The PDK used here is IHP SG13G2 with a modified .lib file: the timing, capacitance and power values were changed, while the .lef, .gds and wire RC files are unchanged. All results below are for the modified .lib, and differ from what the original PDK gives.

==> config.mk <==
export PLATFORM = ihp-sg13g2
export DESIGN_NAME = mem_access_ctrl
export DESIGN_NICKNAME = d
export VERILOG_FILES = /design/src/rtl/cpu_types_pkg.sv /design/src/rtl/mem_access_ctrl.sv
export SDC_FILE = /design/constraint.sdc
export NUM_CORES = 1
export LEC_CHECK = 0
export BUFFER_PORTS_ARGS = -buffer_cell sg13g2_buf_2
export CORE_MARGIN = 17
export CORE_UTILIZATION = 23
export DETAILED_ROUTE_END_ITERATION = 6
export LIB_FILES = /design/modified/sg13g2_stdcell_typ_1p20V_25C.lib
export REMOVE_ABC_BUFFERS = 1
export SLEW_MARGIN = 20
export SYNTH_ARGS = -nofsm -noshare
export SYNTH_HDL_FRONTEND = slang
export SYNTH_SLANG_ARGS = --single-unit
==> constraint.sdc <==
create_clock -name CLK -period 4.24 [get_ports CLK]
set_clock_uncertainty 0.1 [all_clocks]
set_input_delay 1.06 -clock CLK [delete_from_list [all_inputs] [get_ports CLK]]
set_output_delay 1.06 -clock CLK [all_outputs]
set_load 0.05 [all_outputs]
==> src/rtl/cpu_types_pkg.sv <==
// cpu_types_pkg: shared word and memory-stage state types
package cpu_types_pkg;
  typedef logic [31:0] word_t;
  typedef enum logic [1:0] {IDLE, ACCESS, DONE} memstate_t;
endpackage

==> src/rtl/mem_access_ctrl.sv <==
// mem_access_ctrl: holds a dmem request until dhit, stalls the pipeline, captures load data
module mem_access_ctrl
  import cpu_types_pkg::*;
#(
  parameter int TIMEOUT_CYCLES = 1024
) (
  input  logic  CLK,
  input  logic  nRST,
  input  logic  memread_i,
  input  logic  memwrite_i,
  input  word_t addr_i,
  input  word_t store_i,
  input  logic  halt_i,
  input  logic  flush_i,
  input  logic  dhit,
  input  word_t dmemload,
  output logic  dmemREN,
  output logic  dmemWEN,
  output word_t dmemaddr,
  output word_t dmemstore,
  output logic  mem_stall_o,
  output word_t dmemload_o,
  output logic  mem_done_o,
  output logic  wb_valid_o,
  output logic  halt_o,
  output logic  timeout_o,
  output logic  conflict_o
);
  localparam int CW = $clog2(TIMEOUT_CYCLES + 1);
  memstate_t   r_state;
  memstate_t   w_next;
  logic        w_req;
  logic [CW-1:0] r_cnt;
  logic [CW-1:0] w_cnt_inc;
  logic        r_wr, r_kill, r_ren, r_wen, r_halt, r_timeout, r_conflict;
  word_t       r_addr, r_store, r_load;
  // next state, stall and completion outputs
  always_comb begin
    w_req       = (memread_i | memwrite_i) & ~flush_i & ~r_halt;
    w_next      = r_state;
    mem_stall_o = 1'b0;
    mem_done_o  = 1'b0;
    wb_valid_o  = 1'b0;
    w_cnt_inc   = (r_cnt == CW'(TIMEOUT_CYCLES)) ? r_cnt : r_cnt + 1'b1;
    case (r_state)
      IDLE: begin
        mem_stall_o = w_req;
        w_next      = w_req ? ACCESS : IDLE;
      end
      ACCESS: begin
        mem_stall_o = 1'b1;
        w_next      = dhit ? DONE : ACCESS;
      end
      DONE: begin
        mem_done_o = 1'b1;
        wb_valid_o = ~r_kill & ~flush_i;
        w_next     = IDLE;
      end
      default: w_next = IDLE;
    endcase
  end
  // state, held request, captured load word, timeout counter and sticky flags
  always_ff @(posedge CLK) begin
    if (!nRST) begin
      r_state    <= IDLE;
      r_cnt      <= '0;
      r_wr       <= 1'b0;
      r_kill     <= 1'b0;
      r_ren      <= 1'b0;
      r_wen      <= 1'b0;
      r_halt     <= 1'b0;
      r_timeout  <= 1'b0;
      r_conflict <= 1'b0;
      r_addr     <= '0;
      r_store    <= '0;
      r_load     <= '0;
    end else begin
      r_state <= w_next;
      case (r_state)
        IDLE: begin
          if (halt_i & ~flush_i) r_halt <= 1'b1;
          if (w_req) begin
            r_addr  <= addr_i;
            r_store <= store_i;
            r_wr    <= memwrite_i;
            r_ren   <= ~memwrite_i;
            r_wen   <= memwrite_i;
            r_kill  <= 1'b0;
            if (memread_i & memwrite_i) r_conflict <= 1'b1;
          end
        end
        ACCESS: begin
          if (flush_i) r_kill <= 1'b1;
          if (dhit) begin
            r_ren <= 1'b0;
            r_wen <= 1'b0;
            if (!r_wr) r_load <= dmemload;
          end else begin
            r_cnt <= w_cnt_inc;
            if (w_cnt_inc == CW'(TIMEOUT_CYCLES)) r_timeout <= 1'b1;
          end
        end
        DONE: r_cnt <= '0;
        default: ;
      endcase
    end
  end
  assign dmemREN    = r_ren;
  assign dmemWEN    = r_wen;
  assign dmemaddr   = r_addr;
  assign dmemstore  = r_store;
  assign dmemload_o = r_load;
  assign halt_o     = r_halt;
  assign timeout_o  = r_timeout;
  assign conflict_o = r_conflict;
endmodule

==> ihp-sg13g2_excerpts/config.mk <==
# Some lines of ihp-sg13g2/config.mk
# A value set with ?= is a default, which the design's own settings replace.
export DONT_USE_CELLS += \
sg13g2_lgcp_1 \
sg13g2_sighold \
sg13g2_slgcp_1 \
sg13g2_dfrbp_2
export CORE_MARGIN ?= 17.5
export PLACE_DENSITY ?= 0.65
export MIN_ROUTING_LAYER    ?= Metal2
export MAX_ROUTING_LAYER    ?= Metal5
==> ihp-sg13g2_excerpts/tech.lef <==
# Some lines of ihp-sg13g2/lef/sg13g2_tech.lef
LAYER Metal1
  TYPE ROUTING ;
  DIRECTION HORIZONTAL ;
  PITCH 0.42 ;
  WIDTH 0.16 ;
END Metal1
LAYER Metal2
  TYPE ROUTING ;
  DIRECTION VERTICAL ;
  PITCH 0.48 ;
  WIDTH 0.20 ;
END Metal2
LAYER Metal3
  TYPE ROUTING ;
  DIRECTION HORIZONTAL ;
  PITCH 0.42 ;
  WIDTH 0.20 ;
END Metal3
LAYER Metal4
  TYPE ROUTING ;
  DIRECTION VERTICAL ;
  PITCH 0.48 ;
  WIDTH 0.20 ;
END Metal4
LAYER Metal5
  TYPE ROUTING ;
  DIRECTION HORIZONTAL ;
  PITCH 0.42 ;
  WIDTH 0.20 ;
END Metal5
# Some lines of ihp-sg13g2/lef/sg13g2_stdcell.lef
SITE CoreSite
  CLASS CORE ;
  SIZE 0.48 BY 3.78 ;
END CoreSite
==> ihp-sg13g2_excerpts/setRC.tcl <==
# Some lines of ihp-sg13g2/setRC.tcl
# Resistance in kohm and capacitance in pF, per um of wire. Final timing uses extracted values instead.
set_layer_rc -layer Metal2 -resistance 2.53519E-03 -capacitance 1.69121E-04
set_layer_rc -layer Metal3 -resistance 1.54329E-03 -capacitance 1.82832E-04
set_layer_rc -layer Metal4 -resistance 6.31424E-04 -capacitance 1.66454E-04
set_layer_rc -layer Metal5 -resistance 6.84051E-04 -capacitance 8.57431E-05
set_wire_rc -signal -resistance 2.07259E-03 -capacitance 1.73072E-04
set_wire_rc -clock -resistance 2.48603E-03 -capacitance 1.44812E-04
==> ihp-sg13g2_excerpts/modified/cells.lib <==
/* Modified .lib (not the original IHP SG13G2 values) */
/* An excerpt, not the whole library; the values are the modified ones that the flow read. It holds,
   for a selection of cell families, the type with the most instances after synthesis of run 1. It
   also covers part of the worst setup path after synthesis of run 1. Delay tables are given for
   some arcs of that path, cut to the rows and columns near its slews and loads. The other tables
   are samples, cut to their first index points. Other cells, attributes and tables are omitted. */
/* /design/modified/sg13g2_stdcell_typ_1p20V_25C.lib (modified) */
library (sg13g2_stdcell_typ_1p20V_25C) {
  delay_model : table_lookup;
  capacitive_load_unit (1,pf);
  leakage_power_unit : "1pW";
  time_unit : "1ns";
  voltage_unit : "1V";
  nom_voltage : 1.2;
  power_lut_template (POWER_7x7ds1) {
    variable_1 : input_transition_time;
    variable_2 : total_output_net_capacitance;
  }
  lu_table_template (TIMING_DELAY_7x7ds1) {
    variable_1 : input_net_transition;
    variable_2 : total_output_net_capacitance;
  }
  power_lut_template (passive_POWER_7x1ds1) {
    variable_1 : input_transition_time;
  }
  cell (sg13g2_a21oi_1) {
    area : 9.072;
    cell_leakage_power : 67.5414;
    pin (Y) {
      direction : "output";
      function : "!((A1*A2)+B1)";
      max_capacitance : 0.3;
      timing () {
        related_pin : "A2";
        timing_sense : negative_unate;
        timing_type : combinational;
        cell_rise (TIMING_DELAY_7x7ds1) {
          index_1 ("0.0186, 0.0966");
          index_2 ("0.039, 0.0648");
          values ( \
            "0.332158, 0.511452", \
            "0.37215, 0.551383" \
          );
        }
      }
    }
    pin (A1) {
      direction : "input";
      capacitance : 0.00265225;
    }
    pin (A2) {
      direction : "input";
      capacitance : 0.00268355;
    }
    pin (B1) {
      direction : "input";
      capacitance : 0.0025329;
    }
  }
  cell (sg13g2_and2_1) {
    area : 9.072;
    cell_leakage_power : 59.1723;
    pin (X) {
      direction : "output";
      function : "(A*B)";
      max_capacitance : 0.3;
      timing () {
        related_pin : "A";
        timing_sense : positive_unate;
        timing_type : combinational;
        cell_rise (TIMING_DELAY_7x7ds1) {
          index_1 ("0.0186, 0.0966");
          index_2 ("0.001, 0.0234, 0.039");
          values ( \
            "0.0702754, 0.143187, 0.189512", \
            "0.104396, 0.17834, 0.224584" \
          );
        }
      }
      internal_power () {
        related_pin : "B";
        rise_power (POWER_7x7ds1) {
          index_1 ("0.0186, 0.0966");
          index_2 ("0.001, 0.0234, 0.039");
          values ( \
            "0.00913822, 0.00960888, 0.00961163", \
            "0.00884992, 0.00927124, 0.0093839" \
          );
        }
      }
    }
    pin (A) {
      direction : "input";
      capacitance : 0.00213575;
    }
    pin (B) {
      direction : "input";
      capacitance : 0.00213034;
    }
  }
  cell (sg13g2_buf_1) {
    area : 7.2576;
    cell_leakage_power : 90.4599;
    pin (X) {
      direction : "output";
      function : "A";
      max_capacitance : 0.3;
      timing () {
        related_pin : "A";
        timing_sense : positive_unate;
        timing_type : combinational;
        cell_rise (TIMING_DELAY_7x7ds1) {
          index_1 ("0.0186, 0.0966, 0.174");
          index_2 ("0.001, 0.0234, 0.039");
          values ( \
            "0.0720663, 0.167207, 0.230392", \
            "0.120313, 0.216381, 0.279669", \
            "0.150493, 0.24763, 0.310797" \
          );
        }
      }
    }
    pin (A) {
      direction : "input";
      capacitance : 0.00156174;
    }
  }
  cell (sg13g2_dfrbpq_1) {
    area : 48.9888;
    cell_leakage_power : 245.048;
    pin (Q) {
      direction : "output";
      function : "IQ";
      max_capacitance : 0.3;
      timing () {
        related_pin : "CLK";
        timing_sense : non_unate;
        timing_type : rising_edge;
        cell_rise (TIMING_DELAY_7x7ds1) {
          index_1 ("0.0186, 0.0966");
          index_2 ("0.001, 0.0234");
          values ( \
            "0.207895, 0.294669", \
            "0.257864, 0.345404" \
          );
        }
      }
    }
    pin (CLK) {
      direction : "input";
      capacitance : 0.00268659;
      internal_power () {
        rise_power (passive_POWER_7x1ds1) {
          index_1 ("0.0186, 0.0966, 0.174");
          values ( \
            "0.0157969, 0.0152445, 0.0152823" \
          );
        }
      }
    }
    pin (D) {
      direction : "input";
      capacitance : 0.00137703;
    }
    pin (RESET_B) {
      direction : "input";
      capacitance : 0.00493406;
    }
    ff (IQ,IQN) {
      clear : "RESET_B'";
      clocked_on : "CLK";
      next_state : "D";
    }
  }
  cell (sg13g2_inv_1) {
    area : 5.4432;
    cell_leakage_power : 25.2013;
    pin (Y) {
      direction : "output";
      function : "!(A)";
      max_capacitance : 0.3;
      timing () {
        related_pin : "A";
        timing_sense : negative_unate;
        timing_type : combinational;
        cell_rise (TIMING_DELAY_7x7ds1) {
          index_1 ("0.0186, 0.0966");
          index_2 ("0.001, 0.0234");
          values ( \
            "0.0183026, 0.0755582", \
            "0.0354517, 0.113367" \
          );
        }
      }
    }
    pin (A) {
      direction : "input";
      capacitance : 0.00209324;
    }
  }
  cell (sg13g2_mux2_1) {
    area : 18.144;
    cell_leakage_power : 145.34;
    pin (X) {
      direction : "output";
      function : "(!S*A0)+(S*A1)";
      max_capacitance : 0.3;
      timing () {
        related_pin : "A0";
        timing_sense : positive_unate;
        timing_type : combinational;
        cell_rise (TIMING_DELAY_7x7ds1) {
          index_1 ("0.0186, 0.0966, 0.174");
          index_2 ("0.001, 0.0234");
          values ( \
            "0.0987584, 0.187037", \
            "0.143152, 0.231846", \
            "0.173361, 0.263172" \
          );
        }
      }
      internal_power () {
        related_pin : "S";
        rise_power (POWER_7x7ds1) {
          index_1 ("0.0186, 0.0966, 0.174");
          index_2 ("0.001, 0.0234, 0.039");
          values ( \
            "0.0103475, 0.0107814, 0.0108128", \
            "0.0102434, 0.0106553, 0.0107218", \
            "0.0102078, 0.010539, 0.0106092" \
          );
        }
      }
    }
    pin (A0) {
      direction : "input";
      capacitance : 0.00180736;
    }
    pin (A1) {
      direction : "input";
      capacitance : 0.001875;
    }
    pin (S) {
      direction : "input";
      capacitance : 0.0032827;
    }
  }
  cell (sg13g2_nand2_1) {
    area : 7.2576;
    cell_leakage_power : 50.3723;
    pin (Y) {
      direction : "output";
      function : "!(A*B)";
      max_capacitance : 0.3;
      timing () {
        related_pin : "A";
        timing_sense : negative_unate;
        timing_type : combinational;
        cell_fall (TIMING_DELAY_7x7ds1) {
          index_1 ("0.0966, 0.174");
          index_2 ("0.001, 0.0234");
          values ( \
            "0.0799261, 0.250054", \
            "0.0993168, 0.303809" \
          );
        }
      }
    }
    pin (A) {
      direction : "input";
      capacitance : 0.00251076;
    }
    pin (B) {
      direction : "input";
      capacitance : 0.00259096;
    }
  }
  cell (sg13g2_nor2_1) {
    area : 7.2576;
    cell_leakage_power : 38.1448;
    pin (Y) {
      direction : "output";
      function : "!(A+B)";
      max_capacitance : 0.3;
      timing () {
        related_pin : "B";
        timing_sense : negative_unate;
        timing_type : combinational;
        cell_rise (TIMING_DELAY_7x7ds1) {
          index_1 ("0.0186, 0.0966");
          index_2 ("0.001, 0.0234, 0.039");
          values ( \
            "0.0347348, 0.164526, 0.252817", \
            "0.0571519, 0.199124, 0.287513" \
          );
        }
      }
    }
    pin (A) {
      direction : "input";
      capacitance : 0.00249336;
    }
    pin (B) {
      direction : "input";
      capacitance : 0.00239363;
    }
  }
  cell (sg13g2_o21ai_1) {
    area : 9.072;
    cell_leakage_power : 97.5128;
    pin (Y) {
      direction : "output";
      function : "!((A1+A2)*B1)";
      max_capacitance : 0.3;
      timing () {
        related_pin : "A1";
        timing_sense : negative_unate;
        timing_type : combinational;
        cell_rise (TIMING_DELAY_7x7ds1) {
          index_1 ("0.0186, 0.0966");
          index_2 ("0.001, 0.0234, 0.039");
          values ( \
            "0.082215, 0.275061, 0.40711", \
            "0.117278, 0.314919, 0.447317" \
          );
        }
      }
    }
    pin (A1) {
      direction : "input";
      capacitance : 0.00246123;
    }
    pin (A2) {
      direction : "input";
      capacitance : 0.00243864;
    }
    pin (B1) {
      direction : "input";
      capacitance : 0.00234303;
    }
  }
  cell (sg13g2_or2_1) {
    area : 9.072;
    cell_leakage_power : 71.2349;
    pin (X) {
      direction : "output";
      function : "(A+B)";
      max_capacitance : 0.3;
      timing () {
        related_pin : "A";
        timing_sense : positive_unate;
        timing_type : combinational;
        cell_rise (TIMING_DELAY_7x7ds1) {
          index_1 ("0.0186, 0.0966, 0.174");
          index_2 ("0.001, 0.0234");
          values ( \
            "0.0603124, 0.130905", \
            "0.100078, 0.17123", \
            "0.125722, 0.197804" \
          );
        }
      }
    }
    pin (A) {
      direction : "input";
      capacitance : 0.00165406;
    }
    pin (B) {
      direction : "input";
      capacitance : 0.00153907;
    }
  }
  cell (sg13g2_tiehi) {
    area : 7.2576;
    cell_leakage_power : 38.9043;
    pin (L_HI) {
      direction : "output";
      function : "1";
    }
  }
}
(results with the modified .lib)
Word-level counts from Yosys, hierarchy flattened:

Cells that the tools add are included.
W data, S select, Z words.

* logic and storage cells: 61
* output and inout port bits: 104
* bits in registers: 116
* bits of input ports: 103

* reductions and logical operators: 11
* $add $sub $neg: 1
* bitwise gates (word level): 12
* eq/ne operators: 8
* mux-type cells: 17

Operators by type and width (number)
* $eq A11 B11 Y1 const B: 2
* $mux W11: 2
* $pmux W11 S2: 1
* $reduce_and A3 Y1: 5
* $add A11 B1 Y11 const B: 1
* $mux W1: 8
* $ne A2 B2 Y1 const B: 4
* $pmux W1 S2: 4
* $not A1 Y1: 6
* $reduce_and A2 Y1: 3
* $and A1 B1 Y1: 5
* $pmux W2 S2: 1
* $reduce_bool A2 Y1: 2
* $eq A2 B1 Y1 const B: 1
* $eq A2 B2 Y1 const B: 1
* $logic_not A2 Y1: 1
* $mux W2: 1
* $or A1 B1 Y1: 1

Logic depth before layout (Yosys ltp):

Gate-level depths: netlist of run 1.

* depth in word-level cells: 5
* depth in mapped cells: 8
* depth with buffers taken out: 5

Least setup slack after synthesis of run 1:

OpenSTA, ideal clock, no wires.

* path type: input -> output
* start point: input flush_i
* end point: output mem_stall_o
* arrival: 1706 ps
* path buffers: 0
* stages: 3
* setup slack: 1374 ps
* data required time: 3080 ps
* path through: nor2_1 nand2_1 a21oi_1

* cells in the longest elaborated chain, start to end: 4

RTL lines
* start, declared: RTL line mem_access_ctrl.sv:14 `input logic flush_i,`
* $not A1 Y1: RTL line mem_access_ctrl.sv:39 `w_req = (memread_i | memwrite_i) & ~flush_i & ~r_halt;`
* $and A1 B1 Y1 (2 in a row): RTL line mem_access_ctrl.sv:39
* $pmux W1 S2: RTL line mem_access_ctrl.sv:45 `case (r_state)`
* end, declared: RTL line mem_access_ctrl.sv:21 `output logic mem_stall_o,`

No other way between the ends.

Worst setup path after layout of run 1:

Ends and elaborated chain as after synthesis.

The excerpt's cells in the synthesized netlist of run 1:

Instances and area
* dfrbpq_1: number 116, area 5682.7 um2
* and2_1: number 67, area 607.8 um2
* mux2_1: number 65, area 1179.4 um2
* a21oi_1: number 46, area 417.3 um2
* o21ai_1: number 40, area 362.9 um2
* nand2_1: number 40, area 290.3 um2
* buf_1: number 25, area 181.4 um2
* nor2_1: number 12, area 87.1 um2
* inv_1: number 12, area 65.3 um2
* or2_1: number 1, area 9.1 um2
* tiehi: number 1, area 7.3 um2
* types not in the excerpt (19): number 81, area 1055.9 um2
* total: number 506, area 9946.5 um2

Worst setup path after synthesis of run 1, arc by arc:

OpenSTA, ideal clock, no wires.

* path type: input -> output
* input arrival: 1.0600 ns

Arcs
* nor2_1: arc B -> Y, edge in and out fall -> rise, slew at the input 0.0000 ns, output load 0.0105 pF, arc delay 0.0833 ns
* nand2_1: arc A -> Y, edge in and out rise -> fall, slew at the input 0.1230 ns, output load 0.0049 pF, arc delay 0.1186 ns
* a21oi_1: arc A2 -> Y, edge in and out fall -> rise, slew at the input 0.0884 ns, output load 0.0500 pF, arc delay 0.4444 ns

* arrival: 1.7063 ns
* data required time: 3.0800 ns
* setup slack: 1.3737 ns

(results with the modified .lib)
==> results.cfg, run 1 <==
[run_status]
status = complete, but fails checks
violations = fanout limit

[sta]
hold_violations = 0
max-slew-margin-rel = 0.844
drv_fanout = 1
max_freq_mhz = 339
fin_crit_sh = 0.696
worst_slew_pin_slew_ns = 0.392
timing.final.crit_period_ns = 2.95
setup_ws_ns = 1.29
fin_tns_setup_ns = 0
report.final.setup_viol = 0
rsz0062_at_grt = false
slew_viol_final = 0

[synthesis]
netlist_area_um2 = 9950
avgSynthCellArea_um2 = 19.7
syn_inst = 506
synth_warnings = 1
ys_seq_area_frac = 0.571
ys_seq_elements = 116
synth_cell_types = 30
synth_ff_type = dfrbpq_1

[critical_path]
cp_data_arrival_time_ns = 1.79
worstSetupEndpointType = output pin
path_class = in -> out
path_max_fanout = 4
critPathRequiredTime_ns = 3.08
cp-start-kind = input port

[clock_network]
htreeDepth = 5
cts_tree = built
ctsHoldBuffers = 0
clk_pin_slew_ns = 0.04
clock_path_buffers = 3
cts_resized = 0
cts-root-buf = buf_8
clock-sinks = 116
numCtsBuffers = 49
clk_latency_ns = 0.49
post-cts-setup-buffers = 0

[pwr]
p_leak_nw = 1240
ir_worst_vdd_mv = 4.02
power.density_nw_per_um2 = 332
p_total_mw = 4.67

[floorplan]
num_rows = 54
initial_core_util = 0.235
pin_count = 207
num_tap_cells = 0
design.core.area_um2 = 42300
die_y_um = 242
fp.dieArea_um2 = 58500
die_x_um = 242

[detailed_routing]
wl_per_cell_um = 25.2
drt_pass1_iterations = 4
ant_nets = 0
wl_metal4_um = 163
via_per_inst = 5.03
totalWireLength_um = 22300
wl_metal2_um = 10700
drc = 0
dr.first_iter.drc_count = 138
vias = 4463
wl_metal3_um = 11500

[cells_and_area]
antenna_cells = 0
final_nets = 981
final_cell_mix = buf_2 (209), dfrbpq_1 (116), tiehi (116)
seq_area_um2 = 5680
drive_above_1_share = 0.309
nFillCells = 2777
area_growth_pct = 41.4
multi_input_area_um2 = 3580
mostFrequentLayoutCell = buf_2

[grt]
grt_use_total = 0.0505
overflow = 0
antenna_found_initial = 0
grt_max_degree = 17
first_global_vias = 4881
grt_pass1_wl_um = 34000

[place]
io_buffer_count = 206
hpwl_um = 17800
place_congestion = 0.577
pre_cts_ws_ns = 1.24

[job]
max-cap-violations = 0

[hold_path]
min_path_type = reg -> reg
==> metrics by stage <==
| step | hold WS [ns] | instances | utilization | cell area (um2) |
|---|---|---|---|---|
| 2_1_floorplan | 0.273 | 573 | - | 10200 |
| 3_3_place_gp | 0.258 | 827 | 0.293 | 12400 |
| 3_5_place_dp | 0.265 | 827 | 0.293 | 12400 |
| 4_1_cts | 0.278 | 888 | 0.332 | 14100 |
| 5_1_grt | 0.312 | 888 | 0.332 | 14100 |
| 6_report | 0.269 | 888 | 0.332 | 14100 |
==> worst paths after layout <==
check                                              from  slack, ns                         end  cells after the start
worst min register to register  conflict_o$_SDFFE_PN0P_       0.27     conflict_o$_SDFFE_PN0P_                      2
worst min-delay path            conflict_o$_SDFFE_PN0P_       0.27     conflict_o$_SDFFE_PN0P_                      2
worst max-delay path                            flush_i       1.29                 mem_stall_o                      5
worst max register to register    r_state[1]$_SDFF_PN0_       2.11  dmemstore[20]$_SDFFE_PN0P_                      7
==> kinds of logic (layout without fill, tap and decap cells) <==
| logic type | count (synthesis) | after routing | synth area share |
|---|---|---|---|
| muxes | 65 | 65 | 0.119 |
| AOI/OAI and AO/OA | 92 | 92 | 0.0866 |
| and+or+nand+nor | 172 | 172 | 0.154 |
| DFF | 116 | 116 | 0.571 |
| buffers and inverters | 60 | 327 | 0.0684 |
| other | 1 | 116 | 0.000730 |
==> cell type report <==
type,count,share of cell area
clock buffers,61,0.119
flip-flops and latches,116,0.404
inverters,12,0.00464
repair buffers,254,0.158
multi-input cells,329,0.254
tie cells,116,0.0598
==> Yosys cell counts, types with 2 or more instances <==
cell / instances / share of area
nand2_1: 40 / 0.029
and2_1: 67 / 0.061
nand3_1: 14 / 0.013
a221oi_1: 3 / 0.0044
buf_4: 8 / 0.012
dfrbpq_1: 116 / 0.57
o21ai_1: 40 / 0.036
buf_8: 5 / 0.012
nand2b_1: 8 / 0.0073
and3_1: 3 / 0.0038
nor2_1: 12 / 0.0088
nor2b_1: 4 / 0.0036
buf_16: 3 / 0.014
buf_1: 25 / 0.018
nand4_1: 8 / 0.0088
a21oi_1: 46 / 0.042
and4_1: 2 / 0.0029
inv_1: 12 / 0.0066
nor2_2: 2 / 0.0022
nor3_1: 5 / 0.0046
buf_2: 7 / 0.0064
mux2_1: 65 / 0.12
nand3b_1: 4 / 0.0051
==> power by group <==
part	total (mW)	internal (mW)	switching (mW)
clock	2.10	1.73	0.376
sequential	2.23	2.21	0.0152
combinational	0.338	0.163	0.176
==> state kept, by name (all words and copies together) (netlist names) <==
name and cells:
conflict_o 1, dmemREN 1, dmemWEN 1, dmemaddr 32, dmemload_o 32, dmemstore 32, halt_o 1, r_cnt 11
r_kill 1, r_state 2, r_wr 1, timeout_o 1
==> routing by layer <==
layer,GRT usage,share of wire,vias to the layer above
Metal4,0,0.0073,0
Metal2,0.110,0.48,1983
Metal3,0.0929,0.52,33
Metal1,-,-,2447
Metal5,0,0,-
==> worst max-delay path, stage by stage <==
cell and delay [ns]:
buf_2 0.10, nor2_1 0.12, nand2_1 0.14, a21oi_1 0.12, buf_2 0.26
No activity file was read; power rests on OpenSTA's default activity.
==> run 2: changes to the inputs <==
Clock period 4.24 ns to 3.1 ns, I/O delays scaled along.
(results with the modified .lib)
==> run 2 against run 1 <==
Net effect:
- the run still ends with fanout limit unresolved
- worst hold slack improved by 0.0065 ns
- first-iteration DRC count increased by 12%
- largest cell class unchanged
- setup slack got worse by 0.77 ns
- critical endpoint is now wb_valid_o
- final cell count increased by 0.23%
==> results.cfg, run 2 (synthesis gave the netlist of run 1 again) <==
[clock_network]
clock_path_buffers = 3
numCtsBuffers = 49
htreeDepth = 5
cts-root-buf = buf_8
post-cts-setup-buffers = 0
clk_latency_ns = 0.49
clk_pin_slew_ns = 0.04
cts_resized = 0
cts_tree = built
clock-sinks = 116
ctsHoldBuffers = 0

[place]
hpwl_um = 17700
place_area_um2 = 12400
place_congestion = 0.577
io_buffer_count = 206
placed_cells = 829
pre_cts_ws_ns = 0.477

[sta]
hold_violations = 0
worst_slew_pin_slew_ns = 0.290
max-slew-margin-rel = 0.884
timing.final.crit_period_ns = 2.59
max_freq_mhz = 387
fin_crit_sh = 0.834
setup_ws_ns = 0.514
report.final.setup_viol = 0
whs_ns = 0.276
slew_viol_final = 0
drv_fanout = 1
rsz0062_at_grt = false

[detailed_routing]
dr.first_iter.drc_count = 154
wl_per_cell_um = 25.6
vias = 4473
ant_nets = 0
drt_pass1_iterations = 4
via_per_inst = 5.03
drc = 0
totalWireLength_um = 22800

[critical_path]
cp_data_arrival_time_ns = 1.71
r2r_cells = 8
slowest_stage = dfrbpq_1
rr_startpoint = r_state[1]$_SDFF_PN0_
cp-startpoint = r_state[1]$_SDFF_PN0_
path_max_fanout = 6
crit_chain = buf_1 > nand2b_1 > nor3_1 > buf_2
path_class = reg -> out
rr_endpoint = dmemaddr[19]$_SDFFE_PN0P_
slowest_delay_ns = 0.31
cp-start-kind = register
critPathRequiredTime_ns = 2.22
r2r_slack_ns = 0.91
worstSetupEndpointType = output pin

[hold_path]
holdCritStartpoint = conflict_o$_SDFFE_PN0P_
min_to = conflict_o$_SDFFE_PN0P_
min_path_type = reg -> reg
worstHoldPathCells = 2

[floorplan]
initial_core_util = 0.235
design.core.area_um2 = 42300
fp.dieArea_um2 = 58500
pin_count = 207
num_rows = 54
num_tap_cells = 0
die_x_um = 242
die_y_um = 242

[run_status]
violations = fanout limit
status = complete, but fails checks

[pwr]
swShare = 0.124
power.density_nw_per_um2 = 455
p_switching_uw = 794
p_total_mw = 6.41
clkPwrFrac = 0.452
ir_worst_vdd_mv = 7.25
internal_power_mw = 5.61
power_frac_seq = 0.475
pwr-share-comb = 0.072
p_leak_nw = 1240

[cells_and_area]
antenna_cells = 0
area_growth_pct = 41.6
drive_above_1_share = 0.308
mostFrequentLayoutCell = buf_2
final_nets = 983
postLayoutCellArea_um2 = 14100
finalNonFillerCells = 890
final_cell_mix = buf_2 (209), dfrbpq_1 (116), tiehi (116)

[grt]
grt_pass1_wl_um = 34200
grt_use_metal4 = 0
busiest_layer = Metal2
grt_max_degree = 17
antenna_found_initial = 0
grt_use_total = 0.0515
first_global_vias = 4931
use_metal2 = 0.115
overflow = 0
use_metal3 = 0.0926

[job]
max-cap-violations = 0
run 2: cell count changes in the layout (fill, tap and decap cells not counted), sizes merged:
cell  before  now
buf      315  317
run 2: worst max-delay path, delay by kind of cell, from the launching register on:
family	cells	cell delay [ns]
buffers and inverters	2	0.52
and+or+nand+nor	2	0.39
DFF	1	0.31
run 2: worst max path at each step:
| stage | to | cells past startpoint | slack, ns |
|---|---|---|---|
| after floorplan | dmemaddr[0]$_SDFFE_PN0P_ | 4 | -0.74 |
| final | wb_valid_o | 4 | 0.51 |
| after CTS | wb_valid_o | 4 | 0.48 |
| after global routing | wb_valid_o | 4 | 0.35 |
| after detailed placement | dmemaddr[19]$_SDFFE_PN0P_ | 8 | 0.48 |
| after global placement | dmemaddr[30]$_SDFFE_PN0P_ | 8 | 0.49 |
run 2: routing by layer:
metal	wire length, um	vias up	share of wire
Metal3	11500	25	0.50
Metal1	-	2451	-
Metal2	11100	1995	0.49
Metal5	43	-	0.0019
Metal4	135	2	0.0059
run 2: area by class of cell:
type / count / area [um2]
flip-flops and latches: 116 / 5680
inverters: 12 / 65.3
multi-input cells: 329 / 3580
clock buffers: 61 / 1680
repair buffers: 256 / 2240
tie cells: 116 / 842
fillers: 2744 / 28200
run 2: power groups by stage:
stage	registers, mW	logic [mW]	clock network [mW]
CTS	3.05	0.465	2.95
global route	3.05	0.497	3.04
finish	3.05	0.464	2.90
global placement	3.08	0.462	0
detailed placement	3.08	0.462	0
floorplan	3.19	0.201	0
run 2: through the flow:
stage	setup TNS, ns	util
2_1_floorplan	-49.89	-
3_3_place_gp	0	0.293
3_5_place_dp	0	0.293
4_1_cts	0	0.333
5_1_grt	0	0.333
6_report	0	0.333
==> run 3: changes to the inputs <==
Clock period 3.1 ns to 2.7 ns, I/O delays scaled along.
(results with the modified .lib)
==> run 3 against run 2 <==
Net effect:
- the flow still finishes with violations (fanout limit)
- non-clock buffer count grew 6
- critical path type unchanged
- via count shrank 0.56%
- largest power group unchanged
- largest cell class unchanged
- wire length is essentially flat
==> results.cfg, run 3 (synthesis gave the netlist of run 1 again) <==
[critical_path]
critPathRequiredTime_ns = 1.92
cp_data_arrival_time_ns = 1.65
crit_buf_inv = 2
crit_family = buffers and inverters
cp-start-kind = register
worstSetupEndpointType = output pin
slowest_stage = nand2b_1
path_class = reg -> out
path_max_fanout = 7
crit_chain = buf_1 > nand2b_1 > nor3_1 > buf_2
slowest_delay_ns = 0.30

[detailed_routing]
wl_metal4_um = 66
totalWireLength_um = 22800
dr.first_iter.drc_count = 112
via_per_inst = 4.96
ant_nets = 0
vias = 4448
wl_per_cell_um = 25.4
wl_metal2_um = 11100
top_layer_used = Metal4
drt_pass1_iterations = 4
wl_metal3_um = 11700
drc = 0

[clock_network]
clk_pin_slew_ns = 0.04
clock_path_buffers = 3
clock-sinks = 116
post-cts-setup-buffers = 0
cts_tree = built
htreeDepth = 5
ctsHoldBuffers = 0
clk_latency_ns = 0.49
cts_resized = 0
numCtsBuffers = 49
cts-root-buf = buf_8

[sta]
fin_crit_sh = 0.896
rsz0062_at_grt = false
whs_ns = 0.277
drv_fanout = 1
timing.final.crit_period_ns = 2.42
worst_slew_pin_slew_ns = 0.336
slew_viol_final = 0
max_freq_mhz = 413
report.final.setup_viol = 0
setup_ws_ns = 0.280
hold_violations = 0
fin_tns_setup_ns = 0
max-slew-margin-rel = 0.866

[cells_and_area]
postLayoutCellArea_um2 = 14100
finalNonFillerCells = 896
drive_above_1_share = 0.307
post-route-util = 0.334
mostFrequentLayoutCell = buf_2
antenna_cells = 0
final_cell_mix = buf_2 (210), dfrbpq_1 (116), tiehi (116)
final_nets = 989
area_growth_pct = 42.0

[floorplan]
die_y_um = 242
initial_core_util = 0.235
design.core.area_um2 = 42300
num_tap_cells = 0
fp.dieArea_um2 = 58500
num_rows = 54
pin_count = 207
die_x_um = 242

[job]
max-cap-violations = 0

[pwr]
p_switching_uw = 906
ir_worst_vdd_mv = 4.66
power_frac_seq = 0.476
internal_power_mw = 6.44
p_leak_nw = 1240
power.density_nw_per_um2 = 520
p_total_mw = 7.35
clkPwrFrac = 0.451
swShare = 0.123
pwr-share-comb = 0.073

[run_status]
violations = fanout limit
status = complete, but fails checks

[grt]
grt_use_total = 0.0509
grt_pass1_wl_um = 34000
grt_max_degree = 17
overflow = 0
antenna_found_initial = 0
first_global_vias = 4924

[place]
place_area_um2 = 12400
pre_cts_ws_ns = 0.222
place_congestion = 0.583
io_buffer_count = 206
placed_cells = 835
hpwl_um = 18100

[hold_path]
min_path_type = reg -> reg
-- run 3: cell count changes in the layout (fill, tap and decap cells not counted), sizes merged --
cell,previous run,this run
buf,317,323
-- run 3: worst min-delay path, cell delays in order (launching register included) --
cell	delay (ns)
dfrbpq_1	0.24
inv_1	0.03
a21oi_1	0.06
-- run 3: power by group through the flow --
stage	combinational (mW)	sequential (mW)	clock (mW)
after floorplan	0.231	3.66	0
after global placement	0.532	3.54	0
after detailed placement	0.534	3.54	0
after CTS	0.537	3.50	3.38
after global routing	0.572	3.50	3.48
final	0.535	3.50	3.32
-- run 3: worst paths after layout --
kind	from	end	slack (ns)	cells past startpoint
max	r_state[0]$_SDFF_PN0_	wb_valid_o	0.28	4
min	conflict_o$_SDFFE_PN0P_	conflict_o$_SDFFE_PN0P_	0.28	2
max reg2reg	r_state[0]$_SDFF_PN0_	dmemload_o[19]$_SDFFE_PN0P_	0.57	7
min reg2reg	conflict_o$_SDFFE_PN0P_	conflict_o$_SDFFE_PN0P_	0.28	2
-- run 3: area by class of cell --
cell class	count	area [um2]
fillers	2742	28200
flip-flops and latches	116	5680
multi-input cells	329	3580
repair buffers	262	2280
clock buffers	61	1680
tie cells	116	842
inverters	12	65.3
-- run 3: per-layer routing --
layer   track usage  up-vias
Metal1            -     2467
Metal4            0        0
Metal2        0.109     1963
Metal3       0.0953       18
Metal5            0        -
